--- src/rtl/regs_mp_pkg.sv ---
// regs_mp_pkg: shared definitions for the multi-read-port register file.
//   - default parameter values
//   - clear/run FSM state encoding
//   - per-port read-source select encoding
//   - storage style switch for the banks
package regs_mp_pkg;

  localparam int DEF_DATA_W   = 32;
  localparam int DEF_ADDR_W   = 5;
  localparam int DEF_N_RD     = 2;
  localparam bit DEF_ZERO_REG = 1'b1;
  localparam bit DEF_BYPASS   = 1'b1;

  // 1 = banks request distributed (LUT) RAM, 0 = block RAM.
  localparam bit REGS_DISTRIBUTED = 1'b1;

  typedef enum logic {
    ST_CLEAR = 1'b0,
    ST_RUN   = 1'b1
  } state_e;

  // Source of a read port's output value, captured at the read edge.
  typedef enum logic [1:0] {
    SEL_ZERO = 2'd0,
    SEL_BANK = 2'd1,
    SEL_BYP  = 2'd2
  } rd_sel_e;

endpackage

--- src/rtl/regs_mp_if.sv ---
// regs_mp_if: decode/writeback side bus of the register file.
//   i_ce       clock enable for writes and read-output updates
//   i_rd_en    per-port read enable
//   i_addr_rd  packed read addresses, port k at [k*ADDR_W +: ADDR_W]
//   i_we       write enable
//   i_addr_wr  write address
//   i_dat_wr   write data
//   o_dat_rd   packed read data, port k at [k*DATA_W +: DATA_W]
//   o_busy     high while the post-reset clear runs
// master = pipeline side, slave = register file.
interface regs_mp_if #(
  parameter int DATA_W = 32,
  parameter int ADDR_W = 5,
  parameter int N_RD   = 2
);

  logic                     i_ce;
  logic [N_RD-1:0]          i_rd_en;
  logic [N_RD*ADDR_W-1:0]   i_addr_rd;
  logic                     i_we;
  logic [ADDR_W-1:0]        i_addr_wr;
  logic [DATA_W-1:0]        i_dat_wr;
  logic [N_RD*DATA_W-1:0]   o_dat_rd;
  logic                     o_busy;

  modport master (
    output i_ce, i_rd_en, i_addr_rd, i_we, i_addr_wr, i_dat_wr,
    input  o_dat_rd, o_busy
  );

  modport slave (
    input  i_ce, i_rd_en, i_addr_rd, i_we, i_addr_wr, i_dat_wr,
    output o_dat_rd, o_busy
  );

endinterface

--- src/rtl/regs_mp_bank.sv ---
// regs_bank: one DEPTH x DATA_W storage array, one write port and one
// synchronous read port (read-before-write on an address collision).
//   i_clk    clock
//   i_we     write strobe
//   i_waddr  write address
//   i_wdata  write data
//   i_re     read strobe; o_rdata holds when low
//   i_raddr  read address
//   o_rdata  registered read data
module regs_bank
  import regs_mp_pkg::*;
#(
  parameter int DATA_W = DEF_DATA_W,
  parameter int ADDR_W = DEF_ADDR_W
) (
  input  logic              i_clk,
  input  logic              i_we,
  input  logic [ADDR_W-1:0] i_waddr,
  input  logic [DATA_W-1:0] i_wdata,
  input  logic              i_re,
  input  logic [ADDR_W-1:0] i_raddr,
  output logic [DATA_W-1:0] o_rdata
);

  localparam int DEPTH = 2 ** ADDR_W;

  logic [DATA_W-1:0] r_rdata;

  // The array carries the storage style attribute, so each style gets
  // its own declaration; only one branch is elaborated.
  if (REGS_DISTRIBUTED) begin : g_dist
    (* ram_style = "distributed" *) logic [DATA_W-1:0] r_mem [DEPTH];

    always_ff @(posedge i_clk) begin
      if (i_we) r_mem[i_waddr] <= i_wdata;
      if (i_re) r_rdata <= r_mem[i_raddr];
    end
  end else begin : g_block
    (* ram_style = "block" *) logic [DATA_W-1:0] r_mem [DEPTH];

    always_ff @(posedge i_clk) begin
      if (i_we) r_mem[i_waddr] <= i_wdata;
      if (i_re) r_rdata <= r_mem[i_raddr];
    end
  end

  assign o_rdata = r_rdata;

endmodule

--- src/rtl/regs_mp.sv ---
// regs_mp: integer register file with N_RD synchronous read ports, one
// write port, optional same-cycle write-to-read bypass, optional
// hardwired-zero entry 0, and a hardware clear of every entry after reset.
//   i_clk  clock, rising edge
//   i_rst  synchronous active-high reset
//   bus    regs_mp_if slave (read/write ports, o_dat_rd, o_busy)
//
// state    | meaning
// ---------+-----------------------------------------------------------
// ST_CLEAR | writing 0 to entry[r_clr_cnt] each cycle, o_busy high,
//          | user reads/writes dropped, read outputs forced to 0
// ST_RUN   | normal register file operation
module regs_mp
  import regs_mp_pkg::*;
#(
  parameter int DATA_W   = DEF_DATA_W,
  parameter int ADDR_W   = DEF_ADDR_W,
  parameter int N_RD     = DEF_N_RD,
  parameter bit ZERO_REG = DEF_ZERO_REG,
  parameter bit BYPASS   = DEF_BYPASS
) (
  input  logic       i_clk,
  input  logic       i_rst,
  regs_mp_if.slave   bus
);

  localparam int DEPTH = 2 ** ADDR_W;

  state_e             r_state;
  state_e             w_state_nxt;
  logic [ADDR_W-1:0]  r_clr_cnt;
  logic [ADDR_W-1:0]  w_clr_cnt_nxt;

  logic               w_run;
  logic               w_clearing;
  logic               w_user_we;
  logic               w_bank_we;
  logic [ADDR_W-1:0]  w_bank_waddr;
  logic [DATA_W-1:0]  w_bank_wdata;

  logic [DATA_W-1:0]  w_port_dat [N_RD];
  logic [N_RD*DATA_W-1:0] w_dat_rd;

  // Clear FSM
  always_ff @(posedge i_clk) begin
    if (i_rst) begin
      r_state   <= ST_CLEAR;
      r_clr_cnt <= '0;
    end else begin
      r_state   <= w_state_nxt;
      r_clr_cnt <= w_clr_cnt_nxt;
    end
  end

  always_comb begin
    w_state_nxt   = r_state;
    w_clr_cnt_nxt = r_clr_cnt;
    if (r_state == ST_CLEAR) begin
      w_clr_cnt_nxt = r_clr_cnt + ADDR_W'(1);
      if (r_clr_cnt == ADDR_W'(DEPTH - 1)) w_state_nxt = ST_RUN;
    end
  end

  // Nothing reaches the banks on a reset cycle; the clear restarts at 0.
  assign w_run      = (r_state == ST_RUN) && !i_rst;
  assign w_clearing = (r_state == ST_CLEAR) && !i_rst;

  assign w_user_we  = w_run && bus.i_ce && bus.i_we &&
                      !(ZERO_REG && (bus.i_addr_wr == '0));

  assign w_bank_we    = w_clearing || w_user_we;
  assign w_bank_waddr = w_clearing ? r_clr_cnt : bus.i_addr_wr;
  assign w_bank_wdata = w_clearing ? '0 : bus.i_dat_wr;

  // One bank per read port, all written identically. The bank keeps its
  // own read register; the port register below only records where the
  // captured value comes from (bank, bypassed write data, or zero).
  for (genvar k = 0; k < N_RD; k++) begin : g_port
    logic [ADDR_W-1:0] w_raddr;
    logic              w_re;
    logic [DATA_W-1:0] w_bank_rdata;
    rd_sel_e           r_sel;
    logic [DATA_W-1:0] r_byp;

    assign w_raddr = bus.i_addr_rd[k*ADDR_W +: ADDR_W];
    assign w_re    = w_run && bus.i_ce && bus.i_rd_en[k];

    regs_bank #(
      .DATA_W (DATA_W),
      .ADDR_W (ADDR_W)
    ) u_bank (
      .i_clk   (i_clk),
      .i_we    (w_bank_we),
      .i_waddr (w_bank_waddr),
      .i_wdata (w_bank_wdata),
      .i_re    (w_re),
      .i_raddr (w_raddr),
      .o_rdata (w_bank_rdata)
    );

    always_ff @(posedge i_clk) begin
      if (i_rst) begin
        r_sel <= SEL_ZERO;
        r_byp <= '0;
      end else if (r_state == ST_CLEAR) begin
        r_sel <= SEL_ZERO;
      end else if (w_re) begin
        if (ZERO_REG && (w_raddr == '0)) begin
          r_sel <= SEL_ZERO;
        end else if (BYPASS && w_user_we && (w_raddr == bus.i_addr_wr)) begin
          r_sel <= SEL_BYP;
          r_byp <= bus.i_dat_wr;
        end else begin
          r_sel <= SEL_BANK;
        end
      end
    end

    always_comb begin
      w_port_dat[k] = '0;
      case (r_sel)
        SEL_BANK: w_port_dat[k] = w_bank_rdata;
        SEL_BYP:  w_port_dat[k] = r_byp;
        default:  w_port_dat[k] = '0;
      endcase
    end
  end

  always_comb begin
    w_dat_rd = '0;
    for (int k = 0; k < N_RD; k++) begin
      w_dat_rd[k*DATA_W +: DATA_W] = w_port_dat[k];
    end
  end

  assign bus.o_dat_rd = w_dat_rd;
  assign bus.o_busy   = (r_state == ST_CLEAR);

endmodule

--- src/flat_wrapper.sv ---
// flat-port wrapper written by rule: the top's interface ports become plain ports
module regs_mp_flat import regs_mp_pkg::*;
#(
  parameter int DATA_W   = DEF_DATA_W,
  parameter int ADDR_W   = DEF_ADDR_W,
  parameter int N_RD     = DEF_N_RD,
  parameter bit ZERO_REG = DEF_ZERO_REG,
  parameter bit BYPASS   = DEF_BYPASS
)
  (i_clk, i_rst, bus_i_ce, bus_i_rd_en, bus_i_addr_rd, bus_i_we, bus_i_addr_wr, bus_i_dat_wr, bus_o_dat_rd, bus_o_busy);
  regs_mp_if #(.DATA_W(DATA_W), .ADDR_W(ADDR_W), .N_RD(N_RD)) bus_i ();
  input  logic i_clk;
  input  logic i_rst;
  input wire logic [$bits(bus_i.i_ce)-1:0] bus_i_ce;
  input wire logic [$bits(bus_i.i_rd_en)-1:0] bus_i_rd_en;
  input wire logic [$bits(bus_i.i_addr_rd)-1:0] bus_i_addr_rd;
  input wire logic [$bits(bus_i.i_we)-1:0] bus_i_we;
  input wire logic [$bits(bus_i.i_addr_wr)-1:0] bus_i_addr_wr;
  input wire logic [$bits(bus_i.i_dat_wr)-1:0] bus_i_dat_wr;
  output wire logic [$bits(bus_i.o_dat_rd)-1:0] bus_o_dat_rd;
  output wire logic [$bits(bus_i.o_busy)-1:0] bus_o_busy;
  assign bus_i.i_ce = bus_i_ce;
  assign bus_i.i_rd_en = bus_i_rd_en;
  assign bus_i.i_addr_rd = bus_i_addr_rd;
  assign bus_i.i_we = bus_i_we;
  assign bus_i.i_addr_wr = bus_i_addr_wr;
  assign bus_i.i_dat_wr = bus_i_dat_wr;
  assign bus_o_dat_rd = bus_i.o_dat_rd;
  assign bus_o_busy = bus_i.o_busy;
  regs_mp #(.DATA_W(DATA_W), .ADDR_W(ADDR_W), .N_RD(N_RD), .ZERO_REG(ZERO_REG), .BYPASS(BYPASS)) u_core (.i_clk(i_clk), .i_rst(i_rst), .bus(bus_i));
endmodule
--- config.mk ---
export PLATFORM = ihp-sg13g2
export DESIGN_NAME = regs_mp_flat
export DESIGN_NICKNAME = d
export VERILOG_FILES = /design/src/rtl/regs_mp_pkg.sv /design/src/rtl/regs_mp_if.sv /design/src/rtl/regs_mp_bank.sv /design/src/rtl/regs_mp.sv /design/src/flat_wrapper.sv
export SDC_FILE = /design/constraint.sdc
export NUM_CORES = 1
export LEC_CHECK = 0
export BUFFER_PORTS_ARGS = -buffer_cell sg13g2_buf_2
export CELL_PAD_IN_SITES_DETAIL_PLACEMENT = 0
export CELL_PAD_IN_SITES_GLOBAL_PLACEMENT = 1
export CORE_UTILIZATION = 54
export CTS_BUF_LIST = sg13g2_buf_8
export DETAILED_ROUTE_END_ITERATION = 16
export MAX_ROUTING_LAYER = Metal4
export PLACE_DENSITY = 0.88
export SLEW_MARGIN = 0
export SYNTH_ARGS = -nofsm -noshare
export SYNTH_HDL_FRONTEND = slang
export SYNTH_SLANG_ARGS = --single-unit
export TNS_END_PERCENT = 5
--- constraint.sdc ---
create_clock -name i_clk -period 1.9 [get_ports i_clk]
set_input_delay 0.57 -clock i_clk [delete_from_list [all_inputs] [get_ports i_clk]]
set_output_delay 0.57 -clock i_clk [all_outputs]
set_load 0.1 [all_outputs]
==> out/results.txt, run 1 <==
Cell variety after synth - 34
total power - 0.0599 W
post-DR vias/cell - 6.62
minimum hold slack - 0.292 ns
DRC errors left - 0
Clock Skews - 0.0171 ns
violations in the final reports - fanout limit, setup timing
Tot GR Track Use - 0.207
Vias - 48100
CP Capture Type - flop
Crit Path Class - in2reg
global route overflow - 0
Final Non-Filler Cells - 7261
Clock Latency Late Sink - 0.49 ns
clock sink total - 1162
TritonCTS clock tree - done
wire length per cell - 40.4 um
leakage power - 5490 nW
Port Buffers - 117
P_int - 0.0489 W
Sw Share - 0.184
die height - 496 um
tap cells - 0
Hold Path Class - reg2reg
Max Slew Vio Count - 0
Data arrival, critical path - 2.29 ns
clock root buffer - buf_8
crit path max fanout - 8
endpoints failing hold - 0
Seq/Total Area, Yosys - 0.497
ANT cells - 0
GP Congestion - 0.669
Die X - 496 um
Rows - 121
first-pass GRT wire length - 419000 um
nets - 7299
Reg power frac - 0.638
unrepaired setup endpoints after global routing - yes
core area - 0.211 mm2
final core occ - 0.669
die area - 0.246 mm2
Metal4 Routed Length - 13000 um
Max Fclk - 516 MHz
MaxCap Viol Count - 0
CTS Hold Bufs - 0
fin crit share - 1.02
Sw Pwr - 0.0110 W
synthesized flop and latch total - 1162
Area growth syn-to-layout - 23.0%
Worst Path Required - 2.25 ns
yosys warns - 1
Clock Tree Buf Depth - 4
initial cell density of the core - 0.544
DR WL Metal3 - 143000 um
post-route ant nets - 0
setup violators final - 4
CTS Buf Count - 195
antenna violations before repair - 0
DR iter-0 viols - 3308
pins over their fanout limit - 1
I/O Pins - 118
dpl ws - -0.540 ns
Critical Path Start Type - input port
Slew headroom - 0.796
Syn Area/Cell - 22.4 um2
DRT Pass-1 Iters - 5
share of cells above drive strength 1 - 0.174
Fillers - 9193
vias in the first global route - 48800
Metal2 Wirelength - 137000 um
PD cells - 425 mW/mm2
final wirelength - 294000 um
clock power share - 0.246
Worst-Margin Slew - 0.511 ns
status - finished, violations left
H-Tree Depth - 5
peak supply drop - 11.6 mV
Comb pwr share - 0.117
setup ws final - -0.0378 ns
Tmin final - 1.94 ns
detailed placement HPWL - 237000 um
largest net degree at the start of global routing - 17
Synth Cell Area - 0.115 mm2
Reg clk slew, reported paths - 0.03 ns
placed cells - 7033
Cells after Synth - 5114
[registers in the layout, summed over array words and instances (netlist names)]
| register | count |
|---|---|
| u_core.g_port.r_byp | 64 |
| u_core.g_port.r_sel | 4 |
| u_core.g_port.u_bank.g_dist.r_mem | 1024 |
| u_core.g_port.u_bank.o_rdata | 64 |
| u_core.r_clr_cnt | 5 |
| u_core.r_state | 1 |
[metrics by stage]
| step | setup TNS (ns) | cell area, um2 |
|---|---|---|
| floorplan | 0 | 123000 |
| global placement | -25.50 | 135000 |
| detailed placement | -50.58 | 135000 |
| CTS | -0.495 | 141000 |
| global route | -6.18 | 141000 |
| finish | -0.0734 | 141000 |
[cells in the final DEF, fill, tap and decap left out, types with 28 or more instances in the layout]
master,count
a21o_1,28
a21oi_1,91
a22oi_1,138
and2_1,100
buf_1,374
buf_16,85
buf_2,334
buf_4,267
buf_8,536
dfrbpq_1,1158
inv_1,48
inv_2,34
mux2_1,627
mux4_1,481
nand2_1,606
nand2b_1,59
nand3_1,117
nor2_1,38
nor4_1,54
o21ai_1,701
or2_1,99
tiehi,1162
[power by group through the flow]
stage | sequential (W) | combinational [W] | clock, W
final | 0.0382 | 0.00700 | 0.0147
after global routing | 0.0384 | 0.00738 | 0.0155
after CTS | 0.0381 | 0.00683 | 0.0145
after detailed placement | 0.0385 | 0.00678 | 0
after global placement | 0.0383 | 0.00663 | 0
after floorplan | 0.0379 | 0.00486 | 0
[routing by layer]
metal | GRT usage | vias up | part of all wire
Metal5 | - | - | 0
Metal4 | 0.00469 | 0 | 0.044
Metal2 | 0.335 | 23200 | 0.47
Metal1 | - | 23200 | -
Metal3 | 0.266 | 1620 | 0.49
[worst paths after layout]
path	endpoint	depth (start not counted)	slack, ns	start
hold / removal	u_core.g_port[1].u_bank.g_dist.r_mem[0][28]	1	0.29	u_core.g_port[1].u_bank.g_dist.r_mem[0][28]
setup reg to reg	u_core.g_port[1].u_bank.g_dist.r_mem[21][17]	8	0.14	u_core.r_state
hold reg to reg	u_core.g_port[1].u_bank.g_dist.r_mem[0][28]	1	0.29	u_core.g_port[1].u_bank.g_dist.r_mem[0][28]
setup / recovery	u_core.g_port[1].u_bank.o_rdata[3]	10	-0.04	bus_i_addr_rd[7]
[cells in the mapped netlist]
cell / n / area, um2
nand3_1: 117 / 1060
nor2b_2: 1 / 12.7
buf_2: 231 / 2100
mux4_1: 481 / 18300
buf_8: 55 / 1300
buf_1: 95 / 689
or3_1: 1 / 12.7
a221oi_1: 27 / 392
dfrbpq_1: 1162 / 56900
nand4_1: 8 / 87.1
inv_1: 78 / 425
inv_2: 2 / 14.5
nand3b_1: 9 / 114
nor2_2: 1 / 10.9
nor3_1: 7 / 63.5
o21ai_1: 701 / 6360
and2_1: 100 / 907
a22oi_1: 138 / 1500
nor2b_1: 27 / 245
nand2_1: 606 / 4400
xnor2_1: 12 / 174
or4_1: 3 / 43.5
buf_4: 202 / 2930
a21o_1: 28 / 356
nand2b_1: 59 / 535
nor2_1: 38 / 276
xor2_1: 2 / 29.0
or2_1: 99 / 898
a21oi_1: 91 / 826
tiehi: 1 / 7.26
mux2_1: 627 / 11400
nor4_1: 54 / 588
buf_16: 29 / 1320
and3_1: 22 / 279
[final cells by class]
type	instances	area (um2)	area share
Clock inverter	2	12.7	0.0000902
Sequential cell	1162	56900	0.404
Tie cell	1162	8430	0.0599
Multi-Input combinational cell	3259	48900	0.347
Timing Repair Buffer	1386	21200	0.150
Clock buffer	210	4950	0.0352
Inverter	80	495	0.00352
[logic make-up after synthesis]
kind of cell           after synthesis  synth area share
XOR/XNOR                            14           0.00177
AND/OR/NAND/NOR                   1152            0.0832
buffers and inverters              692            0.0765
flip-flops                        1162             0.497
multiplexers                      1108             0.259
other                                1         0.0000633
AO/OA/AOI/OAI                      985            0.0823
[worst max-delay path, stage by stage]
cell and delay (ns):
buf_2 0.11, buf_16 0.11, buf_2 0.14, buf_8 0.12
mux4_1 0.27, or2_1 0.13, o21ai_1 0.09, buf_2 0.11
nor4_1 0.43, mux2_1 0.19
[what timing repair did]
| item | CTS | global route |
|---|---|---|
| endpoints found under the setup margin | 63 | 67 |
| setup buffers | 13 | 3 |
| resized for setup | 132 | 27 |
| pin swaps | 12 | 35 |
No activity file was read; power rests on OpenSTA's default activity.
==> run 2, diff against run 1 <==
--- a/config.mk
+++ b/config.mk
@@ -8,6 +8,7 @@
 export BUFFER_PORTS_ARGS = -buffer_cell sg13g2_buf_2
 export CELL_PAD_IN_SITES_DETAIL_PLACEMENT = 0
 export CELL_PAD_IN_SITES_GLOBAL_PLACEMENT = 1
+export CORE_ASPECT_RATIO = 0.9
 export CORE_UTILIZATION = 54
 export CTS_BUF_LIST = sg13g2_buf_8
 export DETAILED_ROUTE_END_ITERATION = 16
==> out/results.txt, run 2 (same netlist as run 1, synthesis figures left out) <==
Max Slew Vio Count - 0
Reg2Reg Launch Point - u_core.r_state
TritonCTS clock tree - done
DRC errors left - 0
fin area - 0.141 mm2
most frequent cells in the layout - 1162 x tiehi, 1158 x dfrbpq_1, 701 x o21ai_1
Port Buffers - 117
Rows - 115
vias in the first global route - 48800
crit path max fanout - 4
clock root buffer - buf_8
DR WL Metal3 - 145000 um
Hold Path Class - reg2reg
tap cells - 0
Vias - 48200
unrepaired setup endpoints after global routing - yes
CTS Buf Count - 195
setup ws final - -0.0746 ns
CP Capture Type - output pin
Critical Path Start Type - flop
Crit Path Class - reg2out
post-DR vias/cell - 6.68
Reg clk slew, reported paths - 0.03 ns
endpoints failing hold - 0
Worst path max stage delay - 0.24 ns
CP Buf/Inv Count - 4
max reg flops - 1024
I/O Pins - 118
hold_sp - u_core.g_port[1].u_bank.g_dist.r_mem[0][13]
Largest Register - u_core.g_port.u_bank.g_dist.r_mem
final wirelength - 297000 um
GP Congestion - 0.665
setup violators final - 14
H-Tree Depth - 5
placed inst area - 0.135 mm2
Metal4 Routed Length - 14300 um
Worst-Margin Slew - 0.565 ns
placed cells - 6995
initial cell density of the core - 0.543
worst path cell trace - nor2b_2, buf_8, buf_1, a22oi_1, inv_1, buf_8
detailed placement HPWL - 236000 um
commonest non-fill, non-tap cell in the layout - tiehi
Tot GR Track Use - 0.210
Area growth syn-to-layout - 23.1%
wire length per cell - 41.1 um
nets - 7260
die height - 472 um
DR iter-0 viols - 3507
CP max stage cell - a22oi_1
core area - 0.211 mm2
die area - 0.246 mm2
leakage power - 5510 nW
violations in the final reports - fanout limit, setup timing
crit-path leading delay family - buffers and inverters
Critical Path Most Common Cell - buf_8
PD cells - 425 mW/mm2
status - finished, violations left
first-pass GRT wire length - 422000 um
MaxCap Viol Count - 0
largest net degree at the start of global routing - 17
post-route ant nets - 0
global route overflow - 0
Clock Tree Buf Depth - 4
clock sink total - 1162
worst setup path start - u_core.g_port[1].r_sel[1]
DRT Pass-1 Iters - 5
CTS Hold Bufs - 0
share of cells above drive strength 1 - 0.173
Metal2 Wirelength - 138000 um
Max Fclk - 506 MHz
Clock Skews - 0.0174 ns
Die X - 521 um
Data arrival, critical path - 1.40 ns
pins over their fanout limit - 1
Final Non-Filler Cells - 7222
Clock Latency Late Sink - 0.48 ns
peak supply drop - 12.4 mV
Tmin final - 1.97 ns
Worst Path Required - 1.33 ns
fin crit share - 1.04
dpl ws - -0.428 ns
antenna violations before repair - 0
Slew headroom - 0.775
[run 2: cell type report]
class,count,area [um2]
diodes,1,5.44
clock buffers,209,4930
clock inverters,2,16.3
fillers,9227,69900
inverters,80,501
multi-input cells,3259,48900
flip-flops and latches,1162,56900
tie cells,1162,8430
repair buffers,1347,21300
[run 2: metrics by stage]
| step | setup TNS (ns) | hold WS (ns) | power [W] | utilization |
|---|---|---|---|---|
| floorplan | 0 | 0.264 | 0.0427 | - |
| global placement | -55.66 | 0.276 | 0.0450 | 0.640 |
| detailed placement | -70.44 | 0.278 | 0.0452 | 0.640 |
| CTS | -3.76 | 0.254 | 0.0595 | 0.667 |
| global route | -7.99 | 0.243 | 0.0612 | 0.669 |
| finish | -0.338 | 0.285 | 0.0599 | 0.669 |
[run 2: final timing paths]
| check | to | slack [ns] | cells past startpoint |
|---|---|---|---|
| worst max-delay path | bus_o_dat_rd[46] | -0.07 | 6 |
| worst min-delay path | u_core.g_port[1].u_bank.g_dist.r_mem[0][13] | 0.28 | 1 |
| worst max register to register | u_core.g_port[0].u_bank.g_dist.r_mem[26][25] | 0.03 | 7 |
| worst min register to register | u_core.g_port[1].u_bank.g_dist.r_mem[0][13] | 0.28 | 1 |
[run 2: timing repair]
action	4_1_cts	5_1_grt
pin swaps	5	28
setup endpoints to repair	64	86
resized for setup	129	38
setup buffers	5	10
[run 2: power by group]
| part | internal [W] | switching [W] | total, W |
|---|---|---|---|
| logic | 0.00402 | 0.00297 | 0.00699 |
| clock network | 0.00812 | 0.00656 | 0.0147 |
| registers | 0.0367 | 0.00147 | 0.0382 |
| total | 0.0489 | 0.0110 | 0.0599 |
[run 2: per-layer routing]
layer / GRT usage / part of all wire / up-vias
Metal3: 0.268 / 0.49 / 1892
Metal4: 0.00570 / 0.048 / 0
Metal5: - / 0 / -
Metal1: - / - / 23200
Metal2: 0.341 / 0.46 / 23200
==> run 3, diff against run 2 <==
--- a/config.mk
+++ b/config.mk
@@ -9,11 +9,11 @@
 export CELL_PAD_IN_SITES_DETAIL_PLACEMENT = 0
 export CELL_PAD_IN_SITES_GLOBAL_PLACEMENT = 1
 export CORE_ASPECT_RATIO = 0.9
-export CORE_UTILIZATION = 54
+export CORE_UTILIZATION = 55
 export CTS_BUF_LIST = sg13g2_buf_8
 export DETAILED_ROUTE_END_ITERATION = 16
 export MAX_ROUTING_LAYER = Metal4
-export PLACE_DENSITY = 0.88
+export PLACE_DENSITY = 0.89
 export SLEW_MARGIN = 0
 export SYNTH_ARGS = -nofsm -noshare
 export SYNTH_HDL_FRONTEND = slang
==> constraint.sdc (replaced) <==
create_clock -name i_clk -period 2.3 [get_ports i_clk]
set_input_delay 0.69 -clock i_clk [delete_from_list [all_inputs] [get_ports i_clk]]
set_output_delay 0.69 -clock i_clk [all_outputs]
set_load 0.1 [all_outputs]
==> out/results.txt, run 3 (same netlist as run 1, synthesis figures left out) <==
crit path max fanout - 8
detailed placement HPWL - 228000 um
status - finished, violations left
tap cells - 0
TritonCTS clock tree - done
worst reg-to-reg setup slack - 0.10 ns
wire length per cell - 41.0 um
Die X - 516 um
initial cell density of the core - 0.553
DR iter-0 viols - 3203
CTS Buf Count - 195
CP Buf/Inv Count - 4
worst path cell trace - buf_2, or2_1, buf_8, mux2_1, nand3_1, buf_4, buf_1, o21ai_1
setup_tns - 0 ns
DRC errors left - 0
hold_sp - u_core.g_port[1].u_bank.g_dist.r_mem[0][9]
most frequent cells in the layout - 1162 x dfrbpq_1, 1162 x tiehi, 701 x o21ai_1
Critical Path Start Type - input port
Worst Hold End - u_core.g_port[1].u_bank.g_dist.r_mem[0][9]
hold depth - 1
Worst Reg-to-Reg Cells - 7
Hold Path Class - reg2reg
Max Fclk - 445 MHz
largest net degree at the start of global routing - 17
unrepaired setup endpoints after global routing - yes
peak supply drop - 15.8 mV
Crit Path Class - in2reg
PD cells - 370 mW/mm2
global route overflow - 0
Rows - 114
Reg clk slew, reported paths - 0.03 ns
GP Congestion - 0.690
post-DR vias/cell - 6.70
Port Buffers - 117
max reg flops - 1024
Data arrival, critical path - 2.58 ns
I/O Pins - 118
vias in the first global route - 47800
CP Capture Type - flop
Final Non-Filler Cells - 7027
leakage power - 5540 nW
die height - 468 um
post-route ant nets - 0
crit-path leading delay family - simple AND/OR/NAND/NOR gates
die area - 0.242 mm2
clock root buffer - buf_8
FF-to-FF End - u_core.g_port[1].u_bank.g_dist.r_mem[6][15]
DRT Pass-1 Iters - 5
Max Slew Vio Count - 0
CTS Hold Bufs - 0
violations in the final reports - fanout limit
setup ws final - 0.0527 ns
clock sink total - 1162
Reg2Reg Launch Point - u_core.r_state
final wirelength - 288000 um
H-Tree Depth - 5
Vias - 47100
pins over their fanout limit - 1
Clock Tree Buf Depth - 4
Slew headroom - 0.734
dpl ws - -0.699 ns
endpoints failing hold - 0
Largest Register - u_core.g_port.u_bank.g_dist.r_mem
CP max stage cell - nand3_1
share of cells above drive strength 1 - 0.132
ANT cells - 0
fin crit share - 0.977
Worst Path Required - 2.63 ns
Clock Latency Late Sink - 0.48 ns
first-pass GRT wire length - 410000 um
setup violators final - 0
Worst-Margin Slew - 0.668 ns
Tmin final - 2.25 ns
Area growth syn-to-layout - 16.0%
MaxCap Viol Count - 0
Tot GR Track Use - 0.205
Clock Skews - 0.0198 ns
placed cells - 6812
core area - 0.207 mm2
Worst path max stage delay - 0.55 ns
antenna violations before repair - 0
nets - 7066
total power - 0.0491 W
run 3: layout make-up:
| cell class | count | area [um2] |
|---|---|---|
| fill | 9563 | 74100 |
| sequential | 1162 | 56900 |
| multi-input combinational | 3259 | 48900 |
| timing repair buffer | 1153 | 13300 |
| tie | 1162 | 8430 |
| clock buffer | 209 | 4930 |
| inverter | 80 | 439 |
| clock inverter | 2 | 16.3 |
run 3: repair_timing:
item | CTS | global route
endpoints found under the setup margin | 41 | 49
resized for setup | 14 | 28
setup buffers | 0 | 4
run 3: how the worst max path moves through the flow:
| stage | slack [ns] | cells past startpoint | endpoint | from |
|---|---|---|---|---|
| 6_report | 0.05 | 8 | u_core.g_port[1].u_bank.g_dist.r_mem[6][15] | i_rst |
| 5_1_grt | -0.01 | 6 | bus_o_dat_rd[18] | u_core.g_port[0].r_sel[1] |
| 4_1_cts | -0.01 | 6 | bus_o_dat_rd[19] | u_core.g_port[0].r_sel[1] |
| 3_5_place_dp | -0.70 | 10 | u_core.g_port[1].u_bank.o_rdata[16] | bus_i_addr_rd[5] |
| 3_3_place_gp | -0.42 | 10 | u_core.g_port[1].u_bank.o_rdata[23] | bus_i_addr_rd[7] |
| 2_1_floorplan | 0.44 | 11 | u_core.g_port[1].u_bank.g_dist.r_mem[21][11] | i_rst |
run 3: power breakdown:
part	internal, W	switching [W]
logic	0.00306	0.00241
registers	0.0303	0.00118
clock network	0.00671	0.00541
total	0.0401	0.00900
run 3: through the flow:
stage / cell area [um2] / util / hold WS [ns]
finish: 133000 / 0.642 / 0.289
global route: 133000 / 0.642 / 0.300
detailed placement: 128000 / 0.617 / 0.278
CTS: 133000 / 0.641 / 0.289
global placement: 128000 / 0.617 / 0.274
floorplan: 123000 / - / 0.264
run 3: per-layer routing:
layer | wire [um] | part of all wire | track usage | up-vias
Metal1 | - | - | - | 22700
Metal4 | 12600 | 0.044 | 0.00228 | 0
Metal3 | 145000 | 0.50 | 0.274 | 1687
Metal5 | 0 | 0 | - | -
Metal2 | 130000 | 0.45 | 0.324 | 22700
